**src/rtl/fp_pkg.sv**
```systemverilog
// Shared floating-point constants for the FP multiplier/divider datapath.
package fp_pkg;

    localparam int EXP_W     = 8;
    localparam int MAN_W     = 23;
    localparam int BIAS      = 127;
    localparam int DIV_STEPS = MAN_W + 2;                 // 1 integer + 24 fraction quotient bits
    localparam int SIG_W     = MAN_W + 1;                 // significand with hidden 1
    localparam int Q_W       = DIV_STEPS;                 // quotient register width
    localparam int REM_W     = MAN_W + 3;                 // remainder holds up to 2*divisor
    localparam int XW        = EXP_W + 2;                 // signed exponent working width
    localparam int CNT_W     = $clog2(DIV_STEPS + 1);

    localparam logic [EXP_W-1:0] EXP_ALL_ONES = {EXP_W{1'b1}};

    // FSM state encoding
    localparam logic [1:0] ST_IDLE = 2'd0;
    localparam logic [1:0] ST_DIV  = 2'd1;
    localparam logic [1:0] ST_NORM = 2'd2;
    localparam logic [1:0] ST_DONE = 2'd3;

    // Zero has a single encoding: +0 with zero exponent and mantissa.
    function automatic logic is_zero(input logic s,
                                     input logic [EXP_W-1:0] e,
                                     input logic [MAN_W-1:0] m);
        return (s == 1'b0) && (e == {EXP_W{1'b0}}) && (m == {MAN_W{1'b0}});
    endfunction

endpackage

```
**src/rtl/fp_mant_divider.sv**
```systemverilog
// Restoring significand divider: one quotient bit per enabled step.
// After DIV_STEPS steps o_q = floor(dividend * 2^(DIV_STEPS-1) / divisor).
module fp_mant_divider
    import fp_pkg::*;
(
    input  logic             clk,
    input  logic             rst,
    input  logic             i_load,
    input  logic             i_step,
    input  logic [SIG_W-1:0] i_dividend,
    input  logic [SIG_W-1:0] i_divisor,
    output logic [Q_W-1:0]   o_q,
    output logic             o_count_done
);

    logic [REM_W-1:0] r_rem;
    logic [SIG_W-1:0] r_dvs;
    logic [Q_W-1:0]   r_q;
    logic [CNT_W-1:0] r_cnt;

    logic [REM_W-1:0] w_dvs_ext;
    logic [REM_W-1:0] w_diff;
    logic [REM_W-1:0] w_rem_sel;
    logic             w_ge;

    // Trial subtraction: keep the difference when it does not go negative.
    always_comb begin
        w_dvs_ext = {2'b00, r_dvs};
        w_ge      = (r_rem >= w_dvs_ext);
        w_diff    = r_rem - w_dvs_ext;
        if (w_ge) begin
            w_rem_sel = w_diff;
        end else begin
            w_rem_sel = r_rem;
        end
    end

    // Load operands, then shift one quotient bit in per step until the count completes.
    always_ff @(posedge clk) begin
        if (rst) begin
            r_rem <= {REM_W{1'b0}};
            r_dvs <= {SIG_W{1'b0}};
            r_q   <= {Q_W{1'b0}};
            r_cnt <= {CNT_W{1'b0}};
        end else if (i_load) begin
            r_rem <= {2'b00, i_dividend};
            r_dvs <= i_divisor;
            r_q   <= {Q_W{1'b0}};
            r_cnt <= {CNT_W{1'b0}};
        end else if (i_step && !o_count_done) begin
            r_rem <= w_rem_sel << 1;
            r_q   <= {r_q[Q_W-2:0], w_ge};
            r_cnt <= r_cnt + {{(CNT_W-1){1'b0}}, 1'b1};
        end
    end

    assign o_q          = r_q;
    assign o_count_done = (r_cnt == CNT_W'(DIV_STEPS));

endmodule

```
**src/rtl/fp_seq_div.sv**
```systemverilog
// Sequential single-precision divider (x / y) with start/done handshake.
// Fixed latency: start sampled at edge 0, done pulses after edge 27.
module fp_seq_div
    import fp_pkg::*;
(
    input  logic             clk,
    input  logic             rst,
    input  logic             start,
    input  logic             xs,
    input  logic [EXP_W-1:0] xe,
    input  logic [MAN_W-1:0] xm,
    input  logic             ys,
    input  logic [EXP_W-1:0] ye,
    input  logic [MAN_W-1:0] ym,
    output logic             busy,
    output logic             done,
    output logic             out_s,
    output logic [EXP_W-1:0] out_e,
    output logic [MAN_W-1:0] out_m,
    output logic             dz,
    output logic             ovf,
    output logic             unf
);

    logic [1:0]       r_state;
    logic [1:0]       w_next_state;
    logic             r_sign;
    logic [EXP_W-1:0] r_xe;
    logic [EXP_W-1:0] r_ye;
    logic             r_x_zero;
    logic             r_y_zero;

    logic             w_load;
    logic             w_step;
    logic [Q_W-1:0]   w_q;
    logic             w_cnt_done;

    logic             w_hi;
    logic [MAN_W-1:0] w_man;
    logic [XW-1:0]    w_exp;
    logic             w_exp_ovf;
    logic             w_exp_unf;

    logic             w_res_s;
    logic [EXP_W-1:0] w_res_e;
    logic [MAN_W-1:0] w_res_m;
    logic             w_res_dz;
    logic             w_res_ovf;
    logic             w_res_unf;

    assign w_load = (r_state == ST_IDLE) && start;
    assign w_step = (r_state == ST_DIV);

    fp_mant_divider u_mant_div (
        .clk          (clk),
        .rst          (rst),
        .i_load       (w_load),
        .i_step       (w_step),
        .i_dividend   ({1'b1, xm}),
        .i_divisor    ({1'b1, ym}),
        .o_q          (w_q),
        .o_count_done (w_cnt_done)
    );

    // Next-state logic: DIV waits for the divider's count, NORM and DONE last one cycle.
    always_comb begin
        w_next_state = r_state;
        case (r_state)
            ST_IDLE: begin
                if (start) begin
                    w_next_state = ST_DIV;
                end else begin
                    w_next_state = ST_IDLE;
                end
            end
            ST_DIV: begin
                if (w_cnt_done) begin
                    w_next_state = ST_NORM;
                end else begin
                    w_next_state = ST_DIV;
                end
            end
            ST_NORM: w_next_state = ST_DONE;
            ST_DONE: w_next_state = ST_IDLE;
            default: w_next_state = ST_IDLE;
        endcase
    end

    // State register.
    always_ff @(posedge clk) begin
        if (rst) begin
            r_state <= ST_IDLE;
        end else begin
            r_state <= w_next_state;
        end
    end

    // Capture sign, exponents and zero detection on the accepted start.
    always_ff @(posedge clk) begin
        if (rst) begin
            r_sign   <= 1'b0;
            r_xe     <= {EXP_W{1'b0}};
            r_ye     <= {EXP_W{1'b0}};
            r_x_zero <= 1'b0;
            r_y_zero <= 1'b0;
        end else if (w_load) begin
            r_sign   <= xs ^ ys;
            r_xe     <= xe;
            r_ye     <= ye;
            r_x_zero <= is_zero(xs, xe, xm);
            r_y_zero <= is_zero(ys, ye, ym);
        end
    end

    // Normalise the quotient (it lies in (0.5, 2)) and form the signed result exponent.
    always_comb begin
        w_hi = w_q[Q_W-1];
        if (w_hi) begin
            w_man = w_q[Q_W-2:1];
        end else begin
            w_man = w_q[Q_W-3:0];
        end
        w_exp = {2'b00, r_xe} - {2'b00, r_ye} + XW'(BIAS)
              - {{(XW-1){1'b0}}, ~w_hi};
        w_exp_ovf = ($signed(w_exp) >= $signed({2'b00, EXP_ALL_ONES}));
        w_exp_unf = ($signed(w_exp) <= $signed({XW{1'b0}}));
    end

    // Special-case priority: divide-by-zero, zero dividend, overflow, underflow, normal.
    always_comb begin
        w_res_s   = 1'b0;
        w_res_e   = {EXP_W{1'b0}};
        w_res_m   = {MAN_W{1'b0}};
        w_res_dz  = 1'b0;
        w_res_ovf = 1'b0;
        w_res_unf = 1'b0;
        if (r_y_zero) begin
            w_res_s  = r_sign;
            w_res_e  = EXP_ALL_ONES;
            w_res_dz = 1'b1;
        end else if (r_x_zero) begin
            w_res_s = 1'b0;
        end else if (w_exp_ovf) begin
            w_res_s   = r_sign;
            w_res_e   = EXP_ALL_ONES;
            w_res_ovf = 1'b1;
        end else if (w_exp_unf) begin
            w_res_unf = 1'b1;
        end else begin
            w_res_s = r_sign;
            w_res_e = w_exp[EXP_W-1:0];
            w_res_m = w_man;
        end
    end

    // Result registers update once per operation and otherwise hold.
    always_ff @(posedge clk) begin
        if (rst) begin
            out_s <= 1'b0;
            out_e <= {EXP_W{1'b0}};
            out_m <= {MAN_W{1'b0}};
            dz    <= 1'b0;
            ovf   <= 1'b0;
            unf   <= 1'b0;
        end else if (r_state == ST_NORM) begin
            out_s <= w_res_s;
            out_e <= w_res_e;
            out_m <= w_res_m;
            dz    <= w_res_dz;
            ovf   <= w_res_ovf;
            unf   <= w_res_unf;
        end
    end

    // Handshake outputs: done marks the DONE cycle, busy covers every non-IDLE cycle.
    always_ff @(posedge clk) begin
        if (rst) begin
            done <= 1'b0;
            busy <= 1'b0;
        end else begin
            done <= (r_state == ST_NORM);
            busy <= (w_next_state != ST_IDLE);
        end
    end

endmodule

```
**config.mk**
```make
export PLATFORM = ihp-sg13g2
export DESIGN_NAME = fp_seq_div
export DESIGN_NICKNAME = d
export VERILOG_FILES = /design/src/rtl/fp_pkg.sv /design/src/rtl/fp_mant_divider.sv /design/src/rtl/fp_seq_div.sv
export SDC_FILE = /design/constraint.sdc
export NUM_CORES = 1
export LEC_CHECK = 0
export BUFFER_PORTS_ARGS = -buffer_cell sg13g2_buf_2
export CAP_MARGIN = 20
export CORE_MARGIN = 22
export CORE_UTILIZATION = 55
export DETAILED_ROUTE_END_ITERATION = 16
export PLACE_DENSITY = 0.76
export SYNTH_ARGS = -nofsm -noshare
export SYNTH_HDL_FRONTEND = slang
export SYNTH_HIERARCHICAL = 1
export SYNTH_SLANG_ARGS = --single-unit
```
**constraint.sdc**
```tcl
create_clock -name clk -period 2.3 [get_ports clk]
set_input_delay 0.345 -clock clk [delete_from_list [all_inputs] [get_ports clk]]
set_output_delay 0.345 -clock clk [all_outputs]
set_load 0.005 [all_outputs]
```
==> results.txt, run 1 <==
STA classifies the critical path endpoint as a flop. The run gives 1,660 as the total number of nets in the final design. Summing internal, switching and leakage power gives 7940 uW. The fraction of the mapped netlist area in simple logic gates was 27.2%.

The leakage power total is 0.786 uW, and the total setup violations reported at the end of the flow is 0. After synthesis the netlist holds a flip-flop and latch count of 138. Largest family of logic cells by synthesized area: simple AND/OR/NAND/NOR gates. The number of sinks driven by the clock tree is 138. In the synthesized netlist, the number of instances is 1,271. The synthesized area divided by synthesized cell count came out at 14.0 um2. Global-route wire length before repair: 59.4 mm. The number of pins with negative max-slew slack in the final report is 0.

The length of the first detailed-routing pass in iterations was 5. The number of antenna diodes in the final layout is 0. The synthesis-to-layout area growth is 18.9%. The number of violations reported at the end of detailed-routing iteration 0 is 622.

The final route contains 9,716 vias. Based on the critical path, the design can be clocked at up to 468 MHz. The clock edge transition at the registers on the reported setup and hold paths was 0.03 ns.

In the synthesized netlist the dominant register cell turns out to be sg13g2_dfrbpq_1. The run finished, with violations left. For this run, the number of Yosys warnings is 4. TritonCTS built the clock tree.

The count of endpoints failing hold in the final timing report is 0, and the width of the die is 224 um. The number of buffer cells added on primary ports is 103. The number of placed instances, taps included, is 1,528.

The worst hold path begins at ye[1]. The non-filler instance count after layout came out at 1,601. The slowest stage of the critical path is the sg13g2_dfrbpq_1 cell. The tree is rooted in a sg13g2_buf_8. The clock passes through at most 3 buffers. The tools report the TritonCTS buffer count as 49.

STA puts the critical path data arrival time at 2.38 ns. The run gives 76.6% as the headroom to the max-slew limit. For hold timing, the worst endpoint is r_ye[1]. Entering global routing, the biggest net connects 17 pins. At the pin with the least slew margin, the transition time is 0.586 ns. The element type at the critical path start was a flop.

By startpoint and endpoint, the worst setup path is classified as flop to flop. The worst hold path depth works out to 3. The tools report the terminus of the critical flop-to-flop path as u_mant_div/r_rem[20]. Across the placement rows, the number of tap cells is 0. Along the worst path, the maximum fanout reaches 8.

Summed over all nets, the half-perimeter wirelength after detailed placement is 29.3 mm. In the routed layout, each cell is associated on average with a via count of 6.07. The number of antenna violations at the first check in global routing was 0. For the initial standard-cell utilization of the core, the log shows 55.8%. The run gives 1 as the max-fanout violation count. The hold buffer count at cts was 0. In this run the worst hold path is classified as primary input to flop.

Global routing used 9.78% of the available tracks across all layers. Dividing total power by cell area gives a power density of 374 nW/um2. For the worst-skew pair, the clock arrives at the later sink with an insertion delay of 0.37 ns.

In the routed design, unresolved DRC markers number 0. In this run the register-to-register setup slack is 0.16 ns. The clock tree synthesis step divided the H-tree into 5 levels. The final reports fail on fanout limit. The congestion estimate from routability-driven global placement came to 0.562.

For this run, the register share of the synthesized area comes to 37.9%. IR analysis of the VDD net gives a maximum drop of 5720 uV. In this run the critical register-to-register path is launched from u_mant_div/r_dvs[10]. The floorplan has 47 rows. After detailed routing, the average wire length per cell comes to 23.3 um. The tools report the required arrival time at the worst endpoint as 2.55 ns. Cells with a size suffix above 1 make up 12.7% of the layout. The final setup slack of the worst path is 0.165 ns. The clock skew was 0.00842 ns; the minimum setup slack after placement was 0.0609 ns. For the area of the core, the log shows 32,000 um2. The shortest clock period the worst path allows after layout is 2.14 ns, and the multiplexer share of the synthesized area is 0.935%. Cell area after synthesis: 17,900 um2.

The critical path goes through xor2_1, nor3_1, nor3_1, a21o_1, a221oi_1, nand3b_1, nand3_1, buf_1, buf_2, a22oi_1, xnor2_1, a221oi_1, nor2_1. On the worst path, the slowest cell contributes a delay of 0.28 ns. The xor-xnor portion of the synthesized cell area is 5.53%, and the total die area is 50,200 um2.

Of the available clock period, the critical path in the final layout requires 92.8%. The die span in y came out at 224 um. The count of nets left with antenna violations once routing finished came out at 0. 104 I/O pins were placed. Summed over all layers, the global routing overflow is 0. The tools report the number of global-route vias before repair as 9,544. Measured in cells, the most critical reg-to-reg path has a length of 13. Number of unique standard cell types used by synthesis: 40.

The final layout contains routed wiring with a total length of 37.3 mm. The share of the synthesized area in compound gates (AO/OA/AOI/OAI) is 19.6%. Across the run, the number of max-cap violations was 0.
## logic make-up after synthesis
logic type	after synthesis
and+or+nand+nor	552
AOI/OAI and AO/OA	339
buffers and inverters	163
DFF	138
xor gates and xnor gates	68
muxes	9
other	2
## layout by cell type (no fill, tap or decap), types with 6 or more instances in the layout
cell type	Yosys	routed
sg13g2_and4_1	7	7
sg13g2_dfrbpq_1	138	138
sg13g2_and2_1	18	18
sg13g2_inv_1	54	64
sg13g2_buf_4	15	6
sg13g2_a22oi_1	13	13
sg13g2_xor2_1	25	25
sg13g2_nand3_1	22	22
sg13g2_buf_1	60	122
sg13g2_a21oi_2	16	16
sg13g2_tiehi	2	140
sg13g2_buf_8	9	38
sg13g2_a221oi_1	50	50
sg13g2_mux2_1	7	7
sg13g2_nand4_1	17	17
sg13g2_buf_16	5	16
sg13g2_nand2_1	193	193
sg13g2_nand2b_1	79	79
sg13g2_nor2_1	69	69
sg13g2_nor4_1	33	33
sg13g2_nand3b_1	12	12
sg13g2_a21oi_1	131	131
sg13g2_nor3_1	28	28
sg13g2_or2_1	10	10
sg13g2_xnor2_1	43	43
sg13g2_buf_2	18	107
sg13g2_a21o_1	12	12
sg13g2_o21ai_1	117	117
sg13g2_nor2b_1	34	34
sg13g2_and3_1	8	6
## layer usage
layer	wire length [um]	track usage, %
Metal2	19200	24.6
Metal5	34	0
Metal3	16300	15.3
Metal4	1790	0.305
## layout make-up
class	count	area, um2
repair buffers	240	2060
clock buffers	49	1500
multi-input cells	968	9510
inverters	56	308
tie cells	140	1020
flip-flops and latches	138	6760
fillers	1648	10800
clock inverters	10	54.4
## how the worst max path moves through the flow
| stage | from | endpoint | slack (ns) | depth (start not counted) |
|---|---|---|---|---|
| 5_1_grt | u_mant_div/r_rem[1] | u_mant_div/r_rem[20] | -0.03 | 13 |
| 3_5_place_dp | r_ye[1] | out_m[16] | 0.06 | 14 |
| 3_3_place_gp | u_mant_div/r_rem[1] | u_mant_div/r_rem[20] | 0.16 | 13 |
| 6_report | u_mant_div/r_dvs[10] | u_mant_div/r_rem[20] | 0.16 | 13 |
| 2_1_floorplan | r_xe[1] | out_m[0] | 0.36 | 13 |
| 4_1_cts | u_mant_div/r_dvs[11] | u_mant_div/r_rem[14] | 0.05 | 13 |
## report_power, final
| part | internal, uW | switching [uW] |
|---|---|---|
| combinational | 630 | 881 |
| clock | 2070 | 902 |
| sequential | 3370 | 81.3 |
| total | 6080 | 1860 |
## worst max-delay path, delay by kind of cell (launching register included)
kind	cells	cell delay, ns
flip-flops	1	0.28
XOR/XNOR	2	0.25
AO/OA/AOI/OAI	4	0.61
buffers and inverters	2	0.28
AND/OR/NAND/NOR	5	0.60
## sequential cells by signal, indices dropped and copies added (netlist names)
register / cells
r_ye: 8
ovf: 1
r_y_zero: 1
r_x_zero: 1
dz: 1
u_mant_div/o_q: 25
unf: 1
r_state: 2
r_xe: 8
out_s: 1
u_mant_div/r_rem: 26
u_mant_div/r_dvs: 24
out_m: 23
out_e: 8
done: 1
u_mant_div/r_cnt: 5
r_sign: 1
busy: 1
## synth_stat cells (17+ instances only)
master           count  area, um2
sg13g2_a21oi_1     131       1190
sg13g2_a221oi_1     50        726
sg13g2_and2_1       18        163
sg13g2_buf_1        60        435
sg13g2_buf_2        18        163
sg13g2_dfrbpq_1    138       6760
sg13g2_inv_1        54        294
sg13g2_nand2_1     193       1400
sg13g2_nand2b_1     79        717
sg13g2_nand3_1      22        200
sg13g2_nand4_1      17        185
sg13g2_nor2_1       69        501
sg13g2_nor2b_1      34        308
sg13g2_nor3_1       28        254
sg13g2_nor4_1       33        359
sg13g2_o21ai_1     117       1060
sg13g2_xnor2_1      43        624
sg13g2_xor2_1       25        363
## through the flow
stage	TNS, ns	hold slack, ns	instance area [um2]	util (%)
CTS	0	0.131	21100	65.9
global placement	0	0.273	19500	61.0
floorplan	0	0.270	18900	-
detailed placement	0	0.275	19500	61.0
finish	0	0.160	21200	66.4
global route	-0.0786	0.137	21200	66.4
## repair_timing
| item | in CTS | in global routing |
|---|---|---|
| gates resized for setup | 0 | 7 |
| setup endpoints to repair | 0 | 52 |
| setup buffers | 0 | 14 |
(Power assumes the default switching activity.)
==> run 2: changes to the inputs <==
--- a/config.mk
+++ b/config.mk
@@ -7,10 +7,12 @@
 export LEC_CHECK = 0
 export BUFFER_PORTS_ARGS = -buffer_cell sg13g2_buf_2
 export CAP_MARGIN = 20
+export CELL_PAD_IN_SITES_DETAIL_PLACEMENT = 0
+export CELL_PAD_IN_SITES_GLOBAL_PLACEMENT = 1
 export CORE_MARGIN = 22
-export CORE_UTILIZATION = 55
+export CORE_UTILIZATION = 47
 export DETAILED_ROUTE_END_ITERATION = 16
-export PLACE_DENSITY = 0.76
+export PLACE_DENSITY_LB_ADDON = 0.1
 export SYNTH_ARGS = -nofsm -noshare
 export SYNTH_HDL_FRONTEND = slang
 export SYNTH_HIERARCHICAL = 1
==> run 2 against run 1 <==
Compared with the run above: the flow still finishes with violations (fanout limit); maximum frequency is 1.7% lower; total power decreased by 0.28%; combinational power down 3%; hold slack worse by 0.0042 ns; clock skew up 0.0023 ns; wire length increased by 5.1%; worst setup slack got worse by 0.037 ns; critical path depth up 7; largest power group unchanged.
==> results.txt, run 2 (synthesized netlist as in run 1, its figures left out) <==
The run finished, with violations left. The checks that failed: fanout limit. The total global routing overflow is 0 (unchanged). For the total die area, the log shows 57,100 um2 (+14%).

The run gives 49 (unchanged) as the TritonCTS buffer count. The tools report the critical register-to-register path startpoint as u_mant_div/r_rem[1]. The routability congestion estimate from global placement is 0.532 (-5.3%), and the fmax is 460 MHz (-1.7%). Among the stages of the critical path, the cell type that occurs most often is sg13g2_buf_1.

The critical path goes through nand2b_2, a221oi_1, or4_1, buf_1, buf_1, buf_1, buf_1, buf_1, buf_1, buf_1, buf_1, buf_1, buf_1, a21oi_1, a21oi_1, xnor2_1, a21oi_2, xnor2_1, a221oi_1, nor2_1. The tools report the instance count after placement with tap cells included as 1,539 (+0.72%). The run gives 7920 uW (-0.28%) as the sum of internal, switching and leakage power.

The shortest clock period the worst path allows after layout came out at 2.17 ns (+0.0369 ns). STA classifies the critical path endpoint as a flop. Synthesis-to-layout area growth: 18.9% (about the same). In this run the critical register-to-register path is captured at u_mant_div/r_rem[6].

The required arrival time at the worst endpoint is 2.55 ns (about the same), and the number of pins with negative max-slew slack in the final report is 0 (unchanged). The count of antenna diodes in the layout is 0 (unchanged), and the count of pins on the block boundary is 104 (unchanged). The run gives 1 (unchanged) as the max-fanout violation count. For the number of violations reported at the end of detailed-routing iteration 0, the log shows 445 (-28%).

The most critical setup path has its endpoint at u_mant_div/r_rem[6]. The number of rows created at floorplan is 51 (+8.5%), and the minimum setup slack after placement is 0.151 ns (+0.0901 ns). The run gives 31.0 mm (+5.7%) as the placed wire-length estimate.

The category of the critical setup timing path was flop to flop. The maximum number of pins on one net before global-route repair is 17 (unchanged), and the non-filler instance count after layout is 1,613 (+0.75%). For the data arrival time of the critical path, the log shows 2.42 ns (+0.04 ns). The die span in y is 239 um (+6.6%), and the peak supply drop is 17,800 uV (+210%).

The run gives 0 (unchanged) as the number of max-cap violations. Count of fill cells added during filler insertion: 2,174 (+32%). The power per standard cell area came out at 373 nW/um2 (-0.27%). Depth of the most critical reg-to-reg path: 20 (+7). The area of the core came out at 37,500 um2 (+17%). For the count of vias placed by the detailed router, the log shows 9,432 (-2.9%). Register name with the most flops: u_mant_div/r_rem. The number of antenna violations at the first check in global routing was 0 (unchanged).

The clock skew is 0.0107 ns (+0.00233 ns), and the delay of the slowest cell on the worst path is 0.21 ns (-0.07 ns). Tracing the worst setup path back leads to its startpoint at u_mant_div/r_rem[1]. The post-detailed-routing wire length was 39.2 mm (+5.1%); the wire length per cell was 24.3 um (+4.3%). The transition time at the pin with the least slew margin came out at 0.444 ns (-0.142 ns). The run gives 47.6% (-8.2 points) as the initial standard-cell utilization of the core.

The global-route wire length before repair is 61.5 mm (+3.4%), and the residual antenna-violating net count after detailed routing is 0 (unchanged). The tools report the sequential standard cell area as 6760 um2 (unchanged). The number of tap cells added at floorplan came out at 0 (unchanged).

The run gives 9.03% (-0.75 points) as the global router's overall resource usage. The H-tree depth reported by CTS was 5 (unchanged). The run gives 5 (unchanged) as the length of the first detailed-routing pass in iterations.

Count of endpoints failing hold in the final timing report: 0 (unchanged). The total number of nets in the final design was 1,672 (+0.72%); the maximum net fanout on the critical path was 5 (-3). The total setup violations reported at the end of the flow is 0 (unchanged).

The area of the multi-input gates came out at 9520 um2 (about the same). The run gives 138 (unchanged) as the number of sinks driven by the clock tree. The library cell used most frequently in the layout, excluding fill and tap cells, is sg13g2_nand2_1. TritonCTS built the clock tree. The leakage power total was 1.11 uW (+41%); the final worst-path cycle share was 94.4% (+1.6 points). The flip-flop count of the largest register, all copies and words added was 26 (unchanged). Root buffer cell: sg13g2_buf_8. The top cell types in the final layout, fill and taps aside, are 193 x sg13g2_nand2_1, 140 x sg13g2_tiehi, 138 x sg13g2_dfrbpq_1, 138 x sg13g2_buf_1, 131 x sg13g2_a21oi_1.

The final setup slack of the worst path is 0.128 ns (-0.0369 ns). STA classifies the critical path startpoint as a flop. The clock edge transition at the registers on the reported setup and hold paths is 0.03 ns (about the same), and the via density per instance is 5.85 (-3.6%).

The share of layout cells above drive strength 1 is 12.3% (-0.40 points). The worst setup slack for register-to-register paths came out at 0.13 ns (-0.04 ns). The clock latency on the worst-skew pair is 0.37 ns (about the same), and the number of buffer cells added on primary ports is 103 (unchanged). The number of global-route vias before repair came out at 9,700 (+1.6%).

The tools report the headroom to the max-slew limit as 82.3% (+5.7 points). For this design, the slowest cell found on the critical path is sg13g2_a221oi_1. Worst min-delay path category: primary input to flop. The logs give 3 (unchanged) for the buffer depth of the longest clock path and 0 (unchanged) for the DRC violation count after routing. Width of the die: 239 um (+6.6%).
-- run 2: cell count changes in the layout (fill, tap and decap cells not counted), sizes merged --
| cell | delta |
|---|---|
| buf | +12 |
-- run 2: final cells by class --
cell class                      instances  share of cell area [%]
Multi-Input combinational cell        968                    44.9
Sequential cell                       138                    31.9
Timing Repair Buffer                  252                    9.67
Clock buffer                           49                    7.09
Tie cell                              140                    4.79
Inverter                               56                    1.45
Clock inverter                         10                   0.257
-- run 2: routing by layer --
metal	vias to the layer above	track usage, %	routed length (um)
Metal5	-	0	0
Metal4	0	0.107	1190
Metal3	196	14.7	17800
Metal2	4216	22.1	20200
Metal1	5020	-	-
-- run 2: worst min-delay path by stage --
stage	startpoint	endpoint	slack, ns	cells after the start
after global placement	out_m[5]	out_m[5]	0.27	2
final	ye[4]	r_ye[4]	0.16	3
after global routing	ym[6]	u_mant_div/r_dvs[6]	0.12	3
after detailed placement	out_m[5]	out_m[5]	0.28	2
after CTS	ye[4]	r_ye[4]	0.12	3
after floorplan	out_m[0]	out_m[0]	0.27	2
-- run 2: stage by stage --
stage / area (um2) / util, % / setup TNS, ns / hold slack (ns)
floorplan: 18900 / - / 0 / 0.270
global placement: 19500 / 52.1 / 0 / 0.273
detailed placement: 19500 / 52.1 / 0 / 0.275
CTS: 21100 / 56.3 / 0 / 0.122
global route: 21200 / 56.6 / -0.0349 / 0.120
finish: 21200 / 56.6 / 0 / 0.155
-- run 2: what timing repair did --
action,in CTS,in global routing
hold buffers,0,0
setup buffers,0,15
gates resized for setup,0,7
endpoints found under the setup margin,0,35
-- run 2: power breakdown --
| group | switching [uW] | internal (uW) |
|---|---|---|
| logic | 871 | 594 |
| registers | 79.3 | 3370 |
| clock network | 927 | 2070 |
| total | 1880 | 6040 |
-- run 2: critical path: cells and delay by family, from the launching register on --
family                    cells  cell delay [ns]
AOI/OAI and AO/OA             5             0.56
xor gates and xnor gates      2             0.21
and+or+nand+nor               3             0.39
buffers and inverters        10             0.69
DFF                           1             0.20
==> run 3: changes to the inputs <==
--- a/config.mk
+++ b/config.mk
@@ -9,10 +9,12 @@
 export CAP_MARGIN = 20
 export CELL_PAD_IN_SITES_DETAIL_PLACEMENT = 0
 export CELL_PAD_IN_SITES_GLOBAL_PLACEMENT = 1
-export CORE_MARGIN = 22
+export CORE_MARGIN = 20
 export CORE_UTILIZATION = 47
 export DETAILED_ROUTE_END_ITERATION = 16
+export MAX_ROUTING_LAYER = Metal4
 export PLACE_DENSITY_LB_ADDON = 0.1
+export SETUP_SLACK_MARGIN = 0.3
 export SYNTH_ARGS = -nofsm -noshare
 export SYNTH_HDL_FRONTEND = slang
 export SYNTH_HIERARCHICAL = 1
==> run 3 against run 2 <==
Compared with the run above: the run still ends with fanout limit unresolved; clock-buffer cell count unchanged; sequential share of layout area down 1.1 points; die area down 3.3%; critical path type unchanged; largest cell class unchanged; largest power group unchanged.
==> results.txt, run 3 (synthesized netlist as in run 1, its figures left out) <==
The logs give 1.03 uW (-7.5%) for the leakage power total and 59.9% (+3.3 points) for the utilization of the core after routing. The worst hold path depth was 3 (unchanged); the count of vias placed by the detailed router was 9,678 (+2.6%). The worst min-delay path category is primary input to flop. For the count of antenna diodes in the layout, the log shows 0 (unchanged). The critical register-to-register path startpoint is u_mant_div/r_rem[3]. The maximum net fanout on the critical path was 5 (unchanged). The post-detailed-routing wire length was 38.8 mm (-0.85%).

The shortest clock period the worst path allows after layout was 2.14 ns (-0.0351 ns); the buffer depth of the longest clock path was 3 (unchanged). Number of antenna violations at the first check in global routing: 0 (unchanged). Maximum number of pins on one net before global-route repair: 17 (unchanged). The run gives 61.1 mm (-0.53%) as the global-route wire length before repair. The tools report the number of global-route vias before repair as 9,821 (+1.2%). The signal on the critical path passes through nand2b_1, a221oi_1, buf_1, or4_1, buf_2, a21o_1, a221oi_1, nand3b_1, nand3_1, buf_2, nand2_2, buf_8, and3_1, o21ai_1, a21oi_1. The depth of the most critical reg-to-reg path was 15 (-25%).

The routed length on Metal3 came out at 17.2 mm (-3.5%). Wire length per cell: 23.5 um (-3.4%). The logs give 1,714 (+2.5%) for the total number of nets in the final design and 86.1% (+3.8 points) for the headroom to the max-slew limit. The width of the die was 235 um (-1.7%); the number of rows created at floorplan was 50 (-2.0%). The DRC violation count after routing is 0 (unchanged), and the delay of the slowest cell on the worst path is 0.23 ns (+0.02 ns). The length of the first detailed-routing pass in iterations is 5 (unchanged), and the placed wire-length estimate is 30.3 mm (-2.1%). The area of the core was 36,700 um2 (-2.0%).

The number of pins with negative max-slew slack in the final report came out at 0 (unchanged). The count of fill cells added during filler insertion is 2,069 (-4.8%). For the routability congestion estimate from global placement, the log shows 0.643 (+21%).

For the number of tap cells added at floorplan, the log shows 0 (unchanged). The run gives 5 (unchanged) as the H-tree depth reported by CTS. The logs give 0 (unchanged) for the total global routing overflow and 8490 uV (-52%) for the peak supply drop.

More flip-flops sit in one register than any other, and that register is u_mant_div/r_rem. Master of the slowest instance on the critical path: sg13g2_or4_1. The transition time at the pin with the least slew margin is 0.347 ns (-0.0965 ns), and the data arrival time of the critical path is 2.39 ns (-0.03 ns). The startpoint of the worst hold path was ym[11]. The run gives 0.16 ns (+0.04 ns) as the worst setup slack for register-to-register paths. Leaving out fill and tap cells, the most frequent cells in the layout are 191 x sg13g2_nand2_1, 148 x sg13g2_buf_1, 140 x sg13g2_tiehi. The TritonCTS buffer count came out at 49 (unchanged). The max-fanout violation count was 1 (unchanged); the required arrival time at the worst endpoint was 2.55 ns (about the same). The run gives 55,200 um2 (-3.3%) as the total die area. Setup repair after global routing could not meet its margin everywhere.

The flow ran to the end, but the final reports show violations. The Metal2 wire length is 20.3 mm (+0.50%), and the final worst-path cycle share is 92.9% (-1.5 points). The kind of cell with the highest combined delay along the critical path is simple AND/OR/NAND/NOR gates. The power per standard cell area is 369 nW/um2 (-1.1%).

The hold buffer count at cts was 0 (unchanged); the synthesis-to-layout area growth was 23.4%. The number of violations reported at the end of detailed-routing iteration 0 is 556 (+25%), and the non-filler instance count after layout is 1,655 (+2.6%). The number of max-cap violations is 0 (unchanged). For the clock latency on the worst-skew pair, the log shows 0.38 ns (about the same). Initial standard-cell utilization of the core: 48.6% (+0.95 points). The die span in y works out to 235 um (-1.7%). The number of buffer cells added on primary ports was 103 (unchanged). The final reports fail on fanout limit. The sum of Metal4 wire segment lengths after detailed routing was 1.38 mm (+16%). The setup path with the least slack is of type flop to flop.

The number of sinks driven by the clock tree is 138 (unchanged). Highest metal layer with signal wires: Metal4. Residual antenna-violating net count after detailed routing: 0 (unchanged). The count of pins on the block boundary came out at 104 (unchanged).

The cell sitting at the root of the clock tree is a sg13g2_buf_8. TritonCTS built the clock tree. The fmax is 468 MHz (+1.6%). The tools report the terminus of the critical flop-to-flop path as u_mant_div/r_rem[1]. The number of buffers and inverters on the critical path was 4 (-6); the clock skew was 0.0233 ns (+0.0126 ns). The tools report the total setup violations reported at the end of the flow as 0 (unchanged).

The worst hold-check slack came out at 0.153 ns (-0.00261 ns). For the global router's overall resource usage, the log shows 12.9% (+3.8 points). The share of layout cells above drive strength 1 came out at 15.9% (+3.6 points). The worst setup path is captured at a flop. Commonest non-fill, non-tap cell in the layout: sg13g2_nand2_1. The via density per instance is 5.85 (about the same). The count of endpoints failing hold in the final timing report is 0 (unchanged). The instance count after placement with tap cells included came out at 1,533 (-0.39%). The clock edge transition at the registers on the reported setup and hold paths is 0.03 ns (about the same). The worst hold path terminates at u_mant_div/r_dvs[11]. The worst setup path is launched from a flop.

The aggregate negative setup slack was 0 ns (unchanged). Flip-flop count of the largest register, all copies and words added: 26 (unchanged).
## run 3: power by group
group          total (uW)  internal [uW]  switching (uW)
logic                1710            782             924
registers            3460           3380            79.9
clock network        2970           2070             898
total                8130           6230            1900
## run 3: worst max-delay path by stage
| stage | from | endpoint | slack (ns) | cells past startpoint |
|---|---|---|---|---|
| 2_1_floorplan | r_xe[1] | out_m[0] | 0.36 | 13 |
| 3_3_place_gp | u_mant_div/r_rem[1] | u_mant_div/r_rem[23] | 0.19 | 14 |
| 3_5_place_dp | u_mant_div/r_rem[1] | u_mant_div/r_rem[2] | 0.10 | 14 |
| 4_1_cts | u_mant_div/r_rem[0] | u_mant_div/r_rem[18] | 0.30 | 13 |
| 5_1_grt | u_mant_div/r_rem[3] | u_mant_div/r_rem[12] | 0.01 | 15 |
| 6_report | u_mant_div/r_rem[3] | u_mant_div/r_rem[1] | 0.16 | 15 |
## run 3: area by class of cell
cell class,instances,area [um2],area share (%)
Sequential cell,138,6770,30.8
Tie cell,140,1020,4.61
Clock inverter,10,54.4,0.247
Clock buffer,49,1500,6.83
Inverter,56,310,1.41
Timing Repair Buffer,294,2750,12.5
Multi-Input combinational cell,968,9620,43.7
## run 3: what timing repair did
item                       in CTS  in global routing
setup endpoints to repair      54                 58
pin swaps                      17                 62
resized for setup              27                 53
setup buffers                  29                 34
## run 3: tightest hold or removal path, stage by stage
cell and delay [ns]:
sg13g2_buf_2 0.06, sg13g2_nand2_1 0.04, sg13g2_a21oi_1 0.05
## run 3: per-stage QoR
| stage | worst slack (ns) | cell area, um2 | total power, uW |
|---|---|---|---|
| after floorplan | 0.356 | 18900 | 4660 |
| final | 0.163 | 22000 | 8130 |
| after global placement | 0.194 | 19500 | 4870 |
| after CTS | 0.302 | 21400 | 7980 |
| after global routing | 0.00962 | 22000 | 8460 |
| after detailed placement | 0.102 | 19500 | 4870 |
## run 3: layer usage
metal	up-vias	track usage (%)
Metal2	4384	22.9
Metal5	-	-
Metal4	0	0.175
Metal1	5113	-
Metal3	181	14.9
